===== src/rtl/cpu_param_core_if.sv =====
// Loader and I/O port bundle for cpu_param_core: RAM loader strobe plus
// the input/output handshake ports.
interface cpu_param_core_if #(
  parameter int W  = 3,
  parameter int AW = 3
);
  localparam int IW = W + 8;

  logic          RAM_Write_Enable;
  logic [AW-1:0] RAM_Write_Address;
  logic [IW-1:0] RAM_Write_Data;
  logic [W-1:0]  InD;
  logic          InE;
  logic          In_Ack;
  logic [W-1:0]  OutD;
  logic          Out_Valid;

  modport master (
    output RAM_Write_Enable, RAM_Write_Address, RAM_Write_Data, InD, InE,
    input  In_Ack, OutD, Out_Valid
  );

  modport slave (
    input  RAM_Write_Enable, RAM_Write_Address, RAM_Write_Data, InD, InE,
    output In_Ack, OutD, Out_Valid
  );
endinterface


===== src/rtl/cpu_param_core.sv =====
// Small parameterized accumulator-style CPU: 4 registers, unified
// instruction/data RAM with async read, 2-cycle FETCH/EXEC per instruction.
module cpu_param_core #(
  parameter int W  = 3,
  parameter int AW = 3
) (
  input  logic                clk,
  input  logic                reset,
  input  logic                PC_Enable,
  cpu_param_core_if.slave     bus,
  output logic [AW-1:0]       PC,
  output logic [W+7:0]        PI,
  output logic [W-1:0]        REG0,
  output logic [W-1:0]        REG1,
  output logic [W-1:0]        REG2,
  output logic [W-1:0]        REG3,
  output logic                Z,
  output logic                C,
  output logic                Halted
);
  localparam int IW = W + 8;

  localparam logic [3:0] OP_ADDI = 4'd1, OP_ADD  = 4'd2, OP_SUB  = 4'd3,
                         OP_SHL  = 4'd4, OP_CMPI = 4'd5, OP_JZ   = 4'd6,
                         OP_JMP  = 4'd7, OP_LD   = 4'd8, OP_ST   = 4'd9,
                         OP_IN   = 4'd10, OP_OUT = 4'd11, OP_HALT = 4'd12;

  typedef enum logic [2:0] {IDLE, FETCH, EXEC, WAIT_IN, HALT} state_t;

  state_t              state, state_nxt;
  logic [IW-1:0]       ram [0:(1<<AW)-1];
  logic [3:0][W-1:0]   regs;

  logic [3:0]    op;
  logic [1:0]    rd, rs;
  logic [W-1:0]  imm, rdv, rsv;
  logic [AW-1:0] pc_inc, pc_nxt;
  logic          rf_we, st_we, out_we, ack, z_nxt, c_nxt;
  logic [W-1:0]  rf_wd;
  logic [W:0]    wide;

  assign op  = PI[IW-1:IW-4];
  assign rd  = PI[IW-5:IW-6];
  assign rs  = PI[IW-7:IW-8];
  assign imm = PI[W-1:0];
  assign rdv = regs[rd];
  assign rsv = regs[rs];
  assign pc_inc = PC + AW'(1);

  assign REG0   = regs[0];
  assign REG1   = regs[1];
  assign REG2   = regs[2];
  assign REG3   = regs[3];
  assign Halted = (state == HALT);
  assign bus.In_Ack = ack;

  always_ff @(posedge clk) begin
    if (reset) state <= IDLE;
    else       state <= state_nxt;
  end

  always_comb begin
    state_nxt = state;
    pc_nxt    = PC;
    rf_we     = 1'b0;
    rf_wd     = rdv;
    z_nxt     = Z;
    c_nxt     = C;
    st_we     = 1'b0;
    out_we    = 1'b0;
    ack       = 1'b0;
    wide      = '0;
    case (state)
      IDLE:  if (PC_Enable) state_nxt = FETCH;
      FETCH: state_nxt = EXEC;
      EXEC: begin
        state_nxt = PC_Enable ? FETCH : IDLE;
        pc_nxt    = pc_inc;
        case (op)
          OP_ADDI, OP_ADD: begin
            wide  = {1'b0, rdv} + {1'b0, (op == OP_ADD) ? rsv : imm};
            rf_we = 1'b1;
            rf_wd = wide[W-1:0];
            c_nxt = wide[W];
            z_nxt = (wide[W-1:0] == '0);
          end
          OP_SUB: begin
            // top bit of the widened difference is the borrow
            wide  = {1'b0, rdv} - {1'b0, rsv};
            rf_we = 1'b1;
            rf_wd = wide[W-1:0];
            c_nxt = wide[W];
            z_nxt = (wide[W-1:0] == '0);
          end
          OP_SHL: begin
            rf_we = 1'b1;
            rf_wd = (int'(imm) >= W) ? '0 : (rdv << imm);
            z_nxt = (rf_wd == '0);
          end
          OP_CMPI: begin
            z_nxt = (rdv == imm);
            c_nxt = (rdv < imm);
          end
          OP_JZ:  if (Z) pc_nxt = AW'(imm);
          OP_JMP: pc_nxt = AW'(imm);
          OP_LD: begin
            rf_we = 1'b1;
            rf_wd = ram[AW'(rsv)][W-1:0];
          end
          OP_ST:  st_we = 1'b1;
          OP_IN: begin
            if (bus.InE) begin
              rf_we = 1'b1;
              rf_wd = bus.InD;
              ack   = 1'b1;
            end else begin
              state_nxt = WAIT_IN;
              pc_nxt    = PC;
            end
          end
          OP_OUT: out_we = 1'b1;
          OP_HALT: begin
            state_nxt = HALT;
            pc_nxt    = PC;
          end
          default: ;
        endcase
      end
      WAIT_IN: begin
        if (bus.InE) begin
          rf_we     = 1'b1;
          rf_wd     = bus.InD;
          ack       = 1'b1;
          pc_nxt    = pc_inc;
          state_nxt = PC_Enable ? FETCH : IDLE;
        end
      end
      HALT: ;
      default: state_nxt = IDLE;
    endcase
  end

  always_ff @(posedge clk) begin
    if (reset) begin
      PC            <= '0;
      PI            <= '0;
      regs          <= '0;
      Z             <= 1'b0;
      C             <= 1'b0;
      bus.OutD      <= '0;
      bus.Out_Valid <= 1'b0;
    end else begin
      PC            <= pc_nxt;
      Z             <= z_nxt;
      C             <= c_nxt;
      bus.Out_Valid <= out_we;
      if (state == FETCH) PI <= ram[PC];
      if (rf_we)          regs[rd] <= rf_wd;
      if (out_we)         bus.OutD <= rdv;
    end
  end

  // ST only fires in EXEC and the loader only in IDLE/HALT, so they never collide
  always_ff @(posedge clk) begin
    if (!reset) begin
      if (st_we)
        ram[AW'(rsv)] <= IW'(rdv);
      else if (bus.RAM_Write_Enable && (state == IDLE || state == HALT))
        ram[bus.RAM_Write_Address] <= bus.RAM_Write_Data;
    end
  end
endmodule


===== src/flat_wrapper.sv =====
// flat-port wrapper written by rule: the top's interface ports become plain ports
module cpu_param_core_flat 
#(
  parameter int W  = 3,
  parameter int AW = 3
)
  (clk, reset, PC_Enable, PC, PI, REG0, REG1, REG2, REG3, Z, C, Halted, bus_RAM_Write_Enable, bus_RAM_Write_Address, bus_RAM_Write_Data, bus_InD, bus_InE, bus_In_Ack, bus_OutD, bus_Out_Valid);
  cpu_param_core_if #(.W(W), .AW(AW)) bus_i ();
  input  logic clk;
  input  logic reset;
  input  logic PC_Enable;
  output logic [AW-1:0] PC;
  output logic [W+7:0] PI;
  output logic [W-1:0] REG0;
  output logic [W-1:0] REG1;
  output logic [W-1:0] REG2;
  output logic [W-1:0] REG3;
  output logic Z;
  output logic C;
  output logic Halted;
  input wire logic [$bits(bus_i.RAM_Write_Enable)-1:0] bus_RAM_Write_Enable;
  input wire logic [$bits(bus_i.RAM_Write_Address)-1:0] bus_RAM_Write_Address;
  input wire logic [$bits(bus_i.RAM_Write_Data)-1:0] bus_RAM_Write_Data;
  input wire logic [$bits(bus_i.InD)-1:0] bus_InD;
  input wire logic [$bits(bus_i.InE)-1:0] bus_InE;
  output wire logic [$bits(bus_i.In_Ack)-1:0] bus_In_Ack;
  output wire logic [$bits(bus_i.OutD)-1:0] bus_OutD;
  output wire logic [$bits(bus_i.Out_Valid)-1:0] bus_Out_Valid;
  assign bus_i.RAM_Write_Enable = bus_RAM_Write_Enable;
  assign bus_i.RAM_Write_Address = bus_RAM_Write_Address;
  assign bus_i.RAM_Write_Data = bus_RAM_Write_Data;
  assign bus_i.InD = bus_InD;
  assign bus_i.InE = bus_InE;
  assign bus_In_Ack = bus_i.In_Ack;
  assign bus_OutD = bus_i.OutD;
  assign bus_Out_Valid = bus_i.Out_Valid;
  cpu_param_core #(.W(W), .AW(AW)) u_core (.clk(clk), .reset(reset), .PC_Enable(PC_Enable), .bus(bus_i), .PC(PC), .PI(PI), .REG0(REG0), .REG1(REG1), .REG2(REG2), .REG3(REG3), .Z(Z), .C(C), .Halted(Halted));
endmodule

===== config.mk =====
export PLATFORM = ihp-sg13g2
export DESIGN_NAME = cpu_param_core_flat
export DESIGN_NICKNAME = d
export VERILOG_FILES = /design/src/rtl/cpu_param_core_if.sv /design/src/rtl/cpu_param_core.sv /design/src/flat_wrapper.sv
export SDC_FILE = /design/constraint.sdc
export NUM_CORES = 1
export LEC_CHECK = 0
export BUFFER_PORTS_ARGS = -buffer_cell sg13g2_buf_2
export CORE_UTILIZATION = 45
export CTS_CLUSTER_SIZE = 4
export DETAILED_ROUTE_END_ITERATION = 8
export GPL_ROUTABILITY_DRIVEN = 0
export PLACE_DENSITY = 0.68
export SETUP_SLACK_MARGIN = 0.5
export SLEW_MARGIN = 20
export SYNTH_ARGS = -nofsm -noshare
export SYNTH_HDL_FRONTEND = slang
export SYNTH_SLANG_ARGS = --single-unit

===== constraint.sdc =====
create_clock -name clk -period 1.85 [get_ports clk]
set_clock_uncertainty 0.2 [all_clocks]
set_input_delay 0.0925 -clock clk [delete_from_list [all_inputs] [get_ports clk]]
set_output_delay 0.0925 -clock clk [all_outputs]
set_load 0.01 [all_outputs]

==> summary.txt, run 1 <==
drt drc: 0
Ant. Diodes: 0
post-place setup slack: 47.9 ps
critical path cell sequence: mux4_1 -> buf_8 -> buf_8 -> mux2_1 -> or3_2 -> nand4_1 -> o21ai_1 -> nor4_2 -> a22oi_1
RR Startpoint: u_core.PI[3]
Slew HR: 87.9%
# H-tree levels: 5
number of global-route vias before repair: 6042
Via Count: 5996
CP max FO: 4
max-fanout violation count: 1
leading area contributor after synthesis: dfrbpq_1
total gr overflow: 0
Power Density: 461 nW/µm²
crit-path max cell delay: 280 ps
1st-iter DRT viols: 364
Initial Util: 46.3%
Max VDD drop: 0.00558 V
non-filler cells, final: 1013
placed cell count: 881
Metal2 Wirelength: 14700 µm
Pre-antenna DRT Iters: 5
Vias/cell: 5.92
crit path capture type: flip-flop
worst-skew pair later-pin latency: 370 ps
Tot GR Track Use: 8.89%
Max Slew Vio Count: 0
maxcap violations: 0
first-pass GRT wire length: 42600 µm
unrepaired setup endpoints after global routing: true
critical setup path kind: reg -> reg
antenna-violating nets left: 0
post-DR wirelength/cell: 27.7 µm
HP Start: bus_RAM_Write_Data[1]
Cells after Synth: 672
std cell rows: 44
most used cell, CP: buf_8
top-area cell type share of the netlist area: 46.1%
top sig layer: Metal4
Top FF cell, synth: dfrbpq_1
sequential share of the synthesized area: 46.1%
area grow syn2layout: 33.4%
full die area: 42200 µm²
Hold Crit Depth: 5
Mean Syn Cell Area: 19.5 µm²
IO buf count: 55
maximum number of pins on one net before global-route repair: 17
tap cell count: 0
post-synth cell types: 42
Clock transition at path regs: 20 ps
r2r endpoint: u_core.REG0[2]
antenna violations before repair: 0
Worst Setup Start Kind: flip-flop
synth warn: 1
reg2reg setup slack: 130 ps
Metal3 routed WL: 12000 µm
Num CTS Buffers: 49
Hold Fails Final Rpt: 0
outcome: finished, violations left
Core ar.: 28300 µm²
Pwr Total: 8.04 mW
Final TNS setup: 0 ps
Worst Hold Class: in -> reg
Worst EP required: 1890 ps
number of synthesized register bits: 123
die span in x: 205 µm
Max Clk Rate: 580 MHz
Post-Route WL: 28100 µm
Longest Clk Path Bufs: 3
Ports: 56
Filler cells: 1380
layout cell share with drive strength beyond 1: 23.1%
clk sinks: 123
# nets final: 1031
WHS Endpoint: u_core.ram[3][1]
Final setup viols: 0
Root Buffer: buf_8
pin slew with the least headroom to its limit: 303 ps
failing checks: max-fanout violations
CTS tree: built
die height: 205 µm
CP max stage cell: mux4_1
DR WL Metal4: 1390 µm
largest cells by area after synthesis: dfrbpq_1 (46%), mux2_1 (13%), mux4_1 (9.6%), o21ai_1 (4.0%), nand2_1 (2.7%)
Final WS setup: 126 ps
Arr. time, crit path: 1760 ps
Reg2Reg Depth: 9
fin crit share: 93.2%
leakage power: 815 nW
Period minus WS final: 1720 ps
HPWL after DPL: 20100 µm
Mapped Area: 13100 µm²
[layout make-up]
type                            instances  area [µm²]  area share, %
Tie cell                              123         893           5.12
Inverter                               19         152          0.874
Timing Repair Buffer                  228        2540           14.6
Multi-Input combinational cell        465        6270           35.9
Clock inverter                          5        27.2          0.156
Clock buffer                           50        1510           8.67
Sequential cell                       123        6050           34.7
[repair_timing]
item / CTS / global route
hold buffers: 14 / 0
gates cloned: 0 / 0
endpoints found under the setup margin: 123 / 118
pin swaps: 33 / 20
endpoints found under the hold margin: 95 / 0
resized for setup: 74 / 29
setup buffers: 47 / 16
[worst max-delay path by stage]
stage / start / endpoint / cells past startpoint
global placement: u_core.PI[9] / u_core.REG0[2] / 8
detailed placement: u_core.PI[3] / u_core.REG1[2] / 8
global route: u_core.PI[3] / u_core.REG2[2] / 9
CTS: u_core.PI[3] / u_core.REG0[2] / 9
floorplan: u_core.PI[3] / u_core.REG0[2] / 9
finish: u_core.PI[3] / u_core.REG0[2] / 9
[where the power goes]
group	total, mW	internal (mW)	switching [mW]
clock network	3.62	2.57	1.05
logic	0.566	0.315	0.251
registers	3.86	3.79	0.0624
[layer usage]
| layer | global-route usage, % | vias up |
|---|---|---|
| Metal4 | 0.243 | 0 |
| Metal3 | 13.9 | 211 |
| Metal2 | 22.3 | 2684 |
| Metal1 | - | 3101 |
| Metal5 | 0 | - |
[cell families (layout without fill, tap and decap cells)]
kind of cell,Yosys count,in the layout,share of synthesized area [%]
and+or+nand+nor,223,223,15.5
xor gates and xnor gates,10,10,1.11
other,1,123,0.0555
buffers and inverters,83,302,6.70
muxes,127,127,22.7
DFF,123,123,46.1
AOI/OAI and AO/OA,105,105,7.89
[worst max-delay path: cells and delay by family (launching register included)]
| kind | cells | cell delay (ps) |
|---|---|---|
| multiplexers | 2 | 400 |
| AO/OA/AOI/OAI | 2 | 190 |
| AND/OR/NAND/NOR | 3 | 400 |
| flip-flops | 1 | 230 |
| buffers and inverters | 2 | 170 |
[registers in the layout, summed over array words and instances (netlist names)]
name and flops:
u_core.bus.Out_Valid 1, u_core.REG1 3, u_core.C 1, u_core.PC 3, u_core.Z 1, u_core.REG3 3
u_core.state 3, u_core.bus.OutD 3, u_core.REG0 3, u_core.PI 11, u_core.REG2 3, u_core.ram 88
[cells in the mapped netlist, types with 17 or more instances]
library cell and n:
dfrbpq_1 123, nand3_1 31, nand2b_1 22, mux4_1 33, inv_1 17, buf_1 32
mux2_1 94, and2_1 21, a21oi_1 23, o21ai_1 57, nor2_1 30, nand2_1 48
[cell usage in the layout (no fill, tap or decap), types with 3 or more instances in the layout]
master,netlist,layout
a21o_1,5,4
nor2_1,30,26
nor2b_1,12,6
tiehi,1,123
a21oi_2,0,3
mux2_1,94,93
buf_16,2,17
nand2_1,48,46
nor3_2,3,5
dfrbpq_2,0,12
buf_1,32,88
dfrbpq_1,123,111
xnor2_1,7,7
nor2_2,4,8
or2_2,3,3
a22oi_1,13,13
a21oi_1,23,20
buf_2,10,87
and3_1,4,4
nand4_1,9,9
inv_8,1,3
nor3_1,8,6
mux4_1,33,33
nand3_1,31,31
dlygate4sd3_1,0,14
or2_1,5,5
buf_4,14,8
o21ai_1,57,57
and2_1,21,20
nand2b_1,22,20
inv_1,17,19
xor2_1,3,3
a221oi_1,6,6
nor4_1,7,6
nor2b_2,1,7
buf_8,6,64
nand3b_1,6,6
nand2_2,3,5
[metrics by stage]
step           utilization, %  hold WS [ps]  cell area, µm²
4_1_cts                  60.7          1.54           17200
6_report                 61.7          20.0           17400
2_1_floorplan               -          26.6           14100
3_3_place_gp             51.8          93.4           14700
5_1_grt                  61.7          21.6           17400
3_5_place_dp             51.8          98.8           14700
(Power assumes the default switching activity.)
==> run 2, diff against run 1 <==
--- a/config.mk
+++ b/config.mk
@@ -6,11 +6,11 @@
 export NUM_CORES = 1
 export LEC_CHECK = 0
 export BUFFER_PORTS_ARGS = -buffer_cell sg13g2_buf_2
-export CORE_UTILIZATION = 45
+export CORE_UTILIZATION = 52
 export CTS_CLUSTER_SIZE = 4
 export DETAILED_ROUTE_END_ITERATION = 8
 export GPL_ROUTABILITY_DRIVEN = 0
-export PLACE_DENSITY = 0.68
+export PLACE_DENSITY = 0.76
 export SETUP_SLACK_MARGIN = 0.5
 export SLEW_MARGIN = 20
 export SYNTH_ARGS = -nofsm -noshare
==> summary.txt, run 2 (synthesis gave the netlist of run 1 again) <==
outcome: finished, violations left (unchanged)
failing checks: max-fanout violations (unchanged)
die span in x: 194 µm (was 205 µm)
register with the most flip-flops: u_core.ram (unchanged)
antenna violations before repair: 0 (unchanged)
Final Util: 72.7% (was 61.7%)
HPWL after DPL: 20300 µm (was 20100 µm)
Pre-antenna DRT Iters: 5 (unchanged)
CP max stage cell: mux4_1 (unchanged)
post-DR wirelength/cell: 29.2 µm (was 27.7 µm)
area grow syn2layout: 36.1% (was 33.4%)
CP max FO: 7 (was 4)
antenna-violating nets left: 0 (unchanged)
die height: 194 µm (was 205 µm)
Ports: 56 (unchanged)
commonest non-fill, non-tap cell in the layout: tiehi (unchanged)
Multi-input gate area: 6340 µm² (was 6270 µm²)
Power Density: 453 nW/µm² (was 461 nW/µm²)
drt drc: 0 (unchanged)
Ant. Diodes: 0 (unchanged)
Arr. time, crit path: 1840 ps (was 1760 ps)
worst-skew pair later-pin latency: 370 ps (about the same)
Final setup viols: 0 (unchanged)
Max Clk Rate: 552 MHz (was 580 MHz)
max-fanout violation count: 1 (unchanged)
Tot GR Track Use: 10.8% (was 8.89%)
fin crit share: 97.9% (was 93.2%)
crit-path max cell delay: 290 ps (was 280 ps)
# H-tree levels: 5 (unchanged)
Post-Route WL: 30200 µm (was 28100 µm)
1st-iter DRT viols: 512 (was 364)
critical path cell sequence: mux4_1 -> buf_8 -> and2_2 -> o21ai_1 -> a21o_2 -> nand4_1 -> nor4_2 -> a22oi_1 (was mux4_1 -> buf_8 -> buf_8 -> mux2_1 -> or3_2 -> nand4_1 -> o21ai_1 -> nor4_2 -> a22oi_1)
Initial Util: 53.4% (was 46.3%)
Vias/cell: 6.30 (was 5.92)
full die area: 37500 µm² (was 42200 µm²)
pin slew with the least headroom to its limit: 330 ps (was 303 ps)
Num CTS Buffers: 49 (unchanged)
placed cell count: 880 (was 881)
std cell rows: 41 (was 44)
critical setup path kind: reg -> reg (unchanged)
crit path capture type: flip-flop (unchanged)
max FFs per register: 88 (unchanged)
most frequent cells in the layout: tiehi (123), dfrbpq_1 (110), buf_1 (104) (was tiehi (123), dfrbpq_1 (111), mux2_1 (93))
number of global-route vias before repair: 6419 (was 6042)
Worst EP required: 1880 ps (was 1890 ps)
Hold Fails Final Rpt: 0 (unchanged)
Max Slew Vio Count: 0 (unchanged)
tap cell count: 0 (unchanged)
Final WS setup: 38.3 ps (was 126 ps)
Longest Clk Path Bufs: 3 (unchanged)
largest registers: u_core.ram x88, u_core.PI x11 (unchanged)
Slew HR: 86.9% (was 87.9%)
IO buf count: 55 (unchanged)
Final TNS setup: 0 ps (unchanged)
post-place setup slack: 1.10 ps (was 47.9 ps)
leakage power: 580 nW (was 815 nW)
Worst Setup Start Kind: flip-flop (unchanged)
Sequential Area: 6050 µm² (about the same)
maximum number of pins on one net before global-route repair: 17 (unchanged)
CTS tree: built (unchanged)
total gr overflow: 0 (unchanged)
# nets final: 1052 (was 1031)
Core ar.: 24500 µm² (was 28300 µm²)
maxcap violations: 0 (unchanged)
Period minus WS final: 1810 ps (was 1720 ps)
clk sinks: 123 (unchanged)
Filler cells: 987 (was 1380)
Clock transition at path regs: 20 ps (about the same)
Max VDD drop: 0.00984 V (was 0.00558 V)
non-filler cells, final: 1035 (was 1013)
Via Count: 6521 (was 5996)
Root Buffer: buf_8 (unchanged)
first-pass GRT wire length: 45800 µm (was 42600 µm)
Worst Hold Class: in -> reg (unchanged)
layout cell share with drive strength beyond 1: 24.8% (was 23.1%)
unrepaired setup endpoints after global routing: true (unchanged)
## run 2: cell count changes in the layout (fill, tap and decap cells not counted), moves of 3 or more
cell      change
buf_1        +16
a21oi_1       -5
a21oi_2       +5
buf_8         +5
buf_4         -3
nand2b_1      -3
nand2b_2      +3
nor2_1        -3
nor2_2        +3
## run 2: metal layers
metal   wire length (µm)  global-route usage (%)  vias up
Metal4              2420                    1.15        8
Metal3             11900                    15.2      371
Metal5                48                       0        -
Metal1                 -                       -     3143
Metal2             15800                    28.2     2999
## run 2: layout make-up
| class | instances | area share, % |
|---|---|---|
| multi-input combinational | 465 | 35.6 |
| sequential | 123 | 34.0 |
| timing repair buffer | 249 | 15.9 |
| clock buffer | 51 | 8.53 |
| tie | 123 | 5.01 |
| inverter | 19 | 0.795 |
| clock inverter | 5 | 0.153 |
## run 2: power breakdown
group          internal, mW  switching, mW
Clock                  2.58           1.04
Sequential             3.79         0.0686
Combinational         0.322          0.265
Total                  6.69           1.38
## run 2: through the flow
step | area [µm²] | power (mW) | hold WS, ps
after floorplan | 14100 | 4.25 | 26.6
after global placement | 14600 | 4.34 | 87.0
after detailed placement | 14600 | 4.36 | 90.7
after CTS | 17400 | 8.04 | 8.04
after global routing | 17800 | 8.29 | 21.3
final | 17800 | 8.07 | 34.6
## run 2: timing repair
item	CTS	global route
endpoints found under the hold margin	95	0
setup endpoints to repair	120	123
gates cloned	0	0
gates resized for setup	86	43
pin swaps	39	33
setup buffers	64	21
hold buffers	14	0
## run 2: path summary, 6_finish.rpt
path,depth (start not counted),slack [ps],start,to
worst max-delay path,8,40,u_core.PI[5],u_core.REG2[2]
worst min-delay path,5,30,bus_RAM_Write_Data[1],u_core.ram[7][1]
worst max register to register,8,40,u_core.PI[5],u_core.REG2[2]
worst min register to register,2,100,u_core.bus.OutD[0],u_core.bus.OutD[0]
## run 2: worst max-delay path: cells and delay by family (launching register included)
kind | cells | cell delay, ps
compound gates | 3 | 320
buf+inv | 1 | 120
flops | 1 | 230
mux | 1 | 290
simple gates | 3 | 500
==> run 3, diff against run 2 <==
--- a/config.mk
+++ b/config.mk
@@ -10,7 +10,7 @@
 export CTS_CLUSTER_SIZE = 4
 export DETAILED_ROUTE_END_ITERATION = 8
 export GPL_ROUTABILITY_DRIVEN = 0
-export PLACE_DENSITY = 0.76
+export PLACE_DENSITY = 0.79
 export SETUP_SLACK_MARGIN = 0.5
 export SLEW_MARGIN = 20
 export SYNTH_ARGS = -nofsm -noshare
==> constraint.sdc (replaced) <==
create_clock -name clk -period 1.55 [get_ports clk]
set_clock_uncertainty 0.2 [all_clocks]
set_input_delay 0.0775 -clock clk [delete_from_list [all_inputs] [get_ports clk]]
set_output_delay 0.0775 -clock clk [all_outputs]
set_load 0.01 [all_outputs]
==> summary.txt, run 3 (synthesis gave the netlist of run 1 again) <==
die height: 194 µm (unchanged)
Core ar.: 24500 µm² (unchanged)
Max Clk Rate: 558 MHz (was 552 MHz)
WHS Endpoint: u_core.REG1[2] (was u_core.ram[7][1])
Final setup viols: 102 (was 0)
layout cell share with drive strength beyond 1: 27.3% (was 24.8%)
Max VDD drop: 0.00692 V (was 0.00984 V)
Arr. time, crit path: 1830 ps (was 1840 ps)
critical path cell sequence: buf_8 -> mux4_1 -> buf_8 -> mux2_2 -> nor2_2 -> nor2b_2 -> buf_8 -> mux2_1 (was mux4_1 -> buf_8 -> and2_2 -> o21ai_1 -> a21o_2 -> nand4_1 -> nor4_2 -> a22oi_1)
Clock transition at path regs: 30 ps (was 20 ps)
IO buf count: 55 (unchanged)
max FFs per register: 88 (unchanged)
1st-iter DRT viols: 514 (was 512)
Filler cells: 886 (was 987)
failing checks: negative hold slack, max-fanout violations, negative setup slack (was max-fanout violations)
critical setup path kind: reg -> reg (unchanged)
fin area: 19100 µm² (was 17800 µm²)
Ports: 56 (unchanged)
HP Start: bus_InD[2] (was bus_RAM_Write_Data[1])
first-pass GRT wire length: 46700 µm (was 45800 µm)
Via Count: 6703 (was 6521)
CTS tree: built (unchanged)
die span in x: 194 µm (unchanged)
Slew HR: 88.3% (was 86.9%)
pin slew with the least headroom to its limit: 292 ps (was 330 ps)
HPWL after DPL: 20700 µm (was 20300 µm)
leakage power: 535 nW (was 580 nW)
largest registers: u_core.ram x88, u_core.PI x11 (unchanged)
maxcap violations: 0 (unchanged)
r2r endpoint: u_core.ram[1][3] (was u_core.REG2[2])
crit-path max cell delay: 280 ps (was 290 ps)
Hold Fails Final Rpt: 3 (was 0)
commonest non-fill, non-tap cell in the layout: buf_1 (was tiehi)
number of global-route vias before repair: 6530 (was 6419)
std cell rows: 41 (unchanged)
CP max stage cell: mux4_1 (unchanged)
Power Density: 513 nW/µm² (was 453 nW/µm²)
worst-skew pair later-pin latency: 380 ps (was 370 ps)
Hold WS: -18.7 ps (was 34.6 ps)
register with the most flip-flops: u_core.ram (unchanged)
max-fanout violation count: 1 (unchanged)
Max Slew Vio Count: 0 (unchanged)
Vias/cell: 6.03 (was 6.30)
Hold Buf Count CTS: 14 (unchanged)
Longest Clk Path Bufs: 3 (unchanged)
Reg2Reg Depth: 8 (unchanged)
clk sinks: 123 (unchanged)
Period minus WS final: 1790 ps (was 1810 ps)
drt drc: 0 (unchanged)
RR Startpoint: u_core.PI[3] (was u_core.PI[5])
unrepaired setup endpoints after global routing: true (unchanged)
area post-placement: 15500 µm² (was 14600 µm²)
Ant. Diodes: 0 (unchanged)
Worst Hold Class: in -> reg (unchanged)
Worst EP required: 1590 ps (was 1880 ps)
fin crit share: 116% (was 97.9%)
crit path capture type: flip-flop (unchanged)
CP max FO: 8 (was 7)
Initial Util: 53.4% (unchanged)
Final TNS setup: -18100 ps (was 0 ps)
Tot GR Track Use: 11.0% (was 10.8%)
tap cell count: 0 (unchanged)
Final Util: 78.2% (was 72.7%)
Num CTS Buffers: 49 (unchanged)
post-DR wirelength/cell: 28.6 µm (was 29.2 µm)
most used cell, CP: buf_8
full die area: 37500 µm² (unchanged)
# nets final: 1128 (was 1052)
total gr overflow: 0 (unchanged)
Final WS setup: -241 ps (was 38.3 ps)
Post-Route WL: 31800 µm (was 30200 µm)
Critical Path Start: u_core.PI[3] (was u_core.PI[5])
antenna violations before repair: 0 (unchanged)
outcome: finished, violations left (unchanged)
most frequent cells in the layout: buf_1 (151), tiehi (123), buf_8 (101) (was tiehi (123), dfrbpq_1 (110), buf_1 (104))
# H-tree levels: 5 (unchanged)
Pre-antenna DRT Iters: 5 (unchanged)
Root Buffer: buf_8 (unchanged)
reg2reg setup slack: -240 ps (was 40 ps)
maximum number of pins on one net before global-route repair: 17 (unchanged)
antenna-violating nets left: 0 (unchanged)
area grow syn2layout: 46.3% (was 36.1%)
Hold Crit Depth: 5 (unchanged)
Worst Setup Start Kind: flip-flop (unchanged)
run 3: cell count changes in the layout (fill, tap and decap cells not counted), moves of 5 or more:
| cell | before | now |
|---|---|---|
| nand2_1 | 44 | 38 |
| dfrbpq_1 | 110 | 95 |
| buf_16 | 19 | 24 |
| buf_2 | 89 | 81 |
| buf_1 | 104 | 151 |
| nand2_2 | 7 | 13 |
| buf_8 | 69 | 101 |
| dfrbpq_2 | 13 | 28 |
run 3: timing repair:
item                       4_1_cts  5_1_grt
setup endpoints to repair      145      146
pin swaps                       33       39
setup buffers                   39       28
hold endpoints to repair       102        3
gates resized for setup        116       64
run 3: area by class of cell:
| cell class | count | area, µm² | area share [%] |
|---|---|---|---|
| clock buffers | 52 | 1530 | 7.98 |
| clock inverters | 5 | 27.2 | 0.142 |
| inverters | 19 | 152 | 0.797 |
| multi-input cells | 465 | 6360 | 33.3 |
| flip-flops and latches | 123 | 6080 | 31.8 |
| tie cells | 123 | 893 | 4.67 |
| repair buffers | 325 | 4090 | 21.4 |
run 3: report_power, final:
group | switching, mW | internal [mW]
clock network | 1.28 | 3.09
registers | 0.0877 | 4.53
logic | 0.345 | 0.482
run 3: critical path: cells and delay by family, from the launching register on:
family	cells	cell delay, ps
AND/OR/NAND/NOR	2	280
buffers and inverters	3	320
multiplexers	3	640
flip-flops	1	200
run 3: per-stage QoR:
stage,power (mW),setup slack [ps],cells
floorplan,5.08,-83.4,794
finish,9.81,-241,1112
CTS,9.70,-209,1084
global placement,5.24,-194,974
detailed placement,5.25,-234,974
global route,10.1,-315,1112
run 3: worst max path at each step:
stage                     depth (start not counted)  slack (ps)          endpoint
final                                             8        -240  u_core.ram[1][3]
after global routing                             10        -320    u_core.REG2[0]
after CTS                                        10        -210    u_core.REG1[1]
after detailed placement                         10        -230    u_core.REG1[1]
after global placement                            9        -190    u_core.REG1[1]
after floorplan                                   9         -80    u_core.REG0[2]
run 3: layer usage:
layer	track usage (%)	up-vias	wire length (µm)
Metal1	-	3292	-
Metal2	29.4	3092	17600
Metal3	15.6	315	12300
Metal4	0.486	4	1900
Metal5	0	-	18
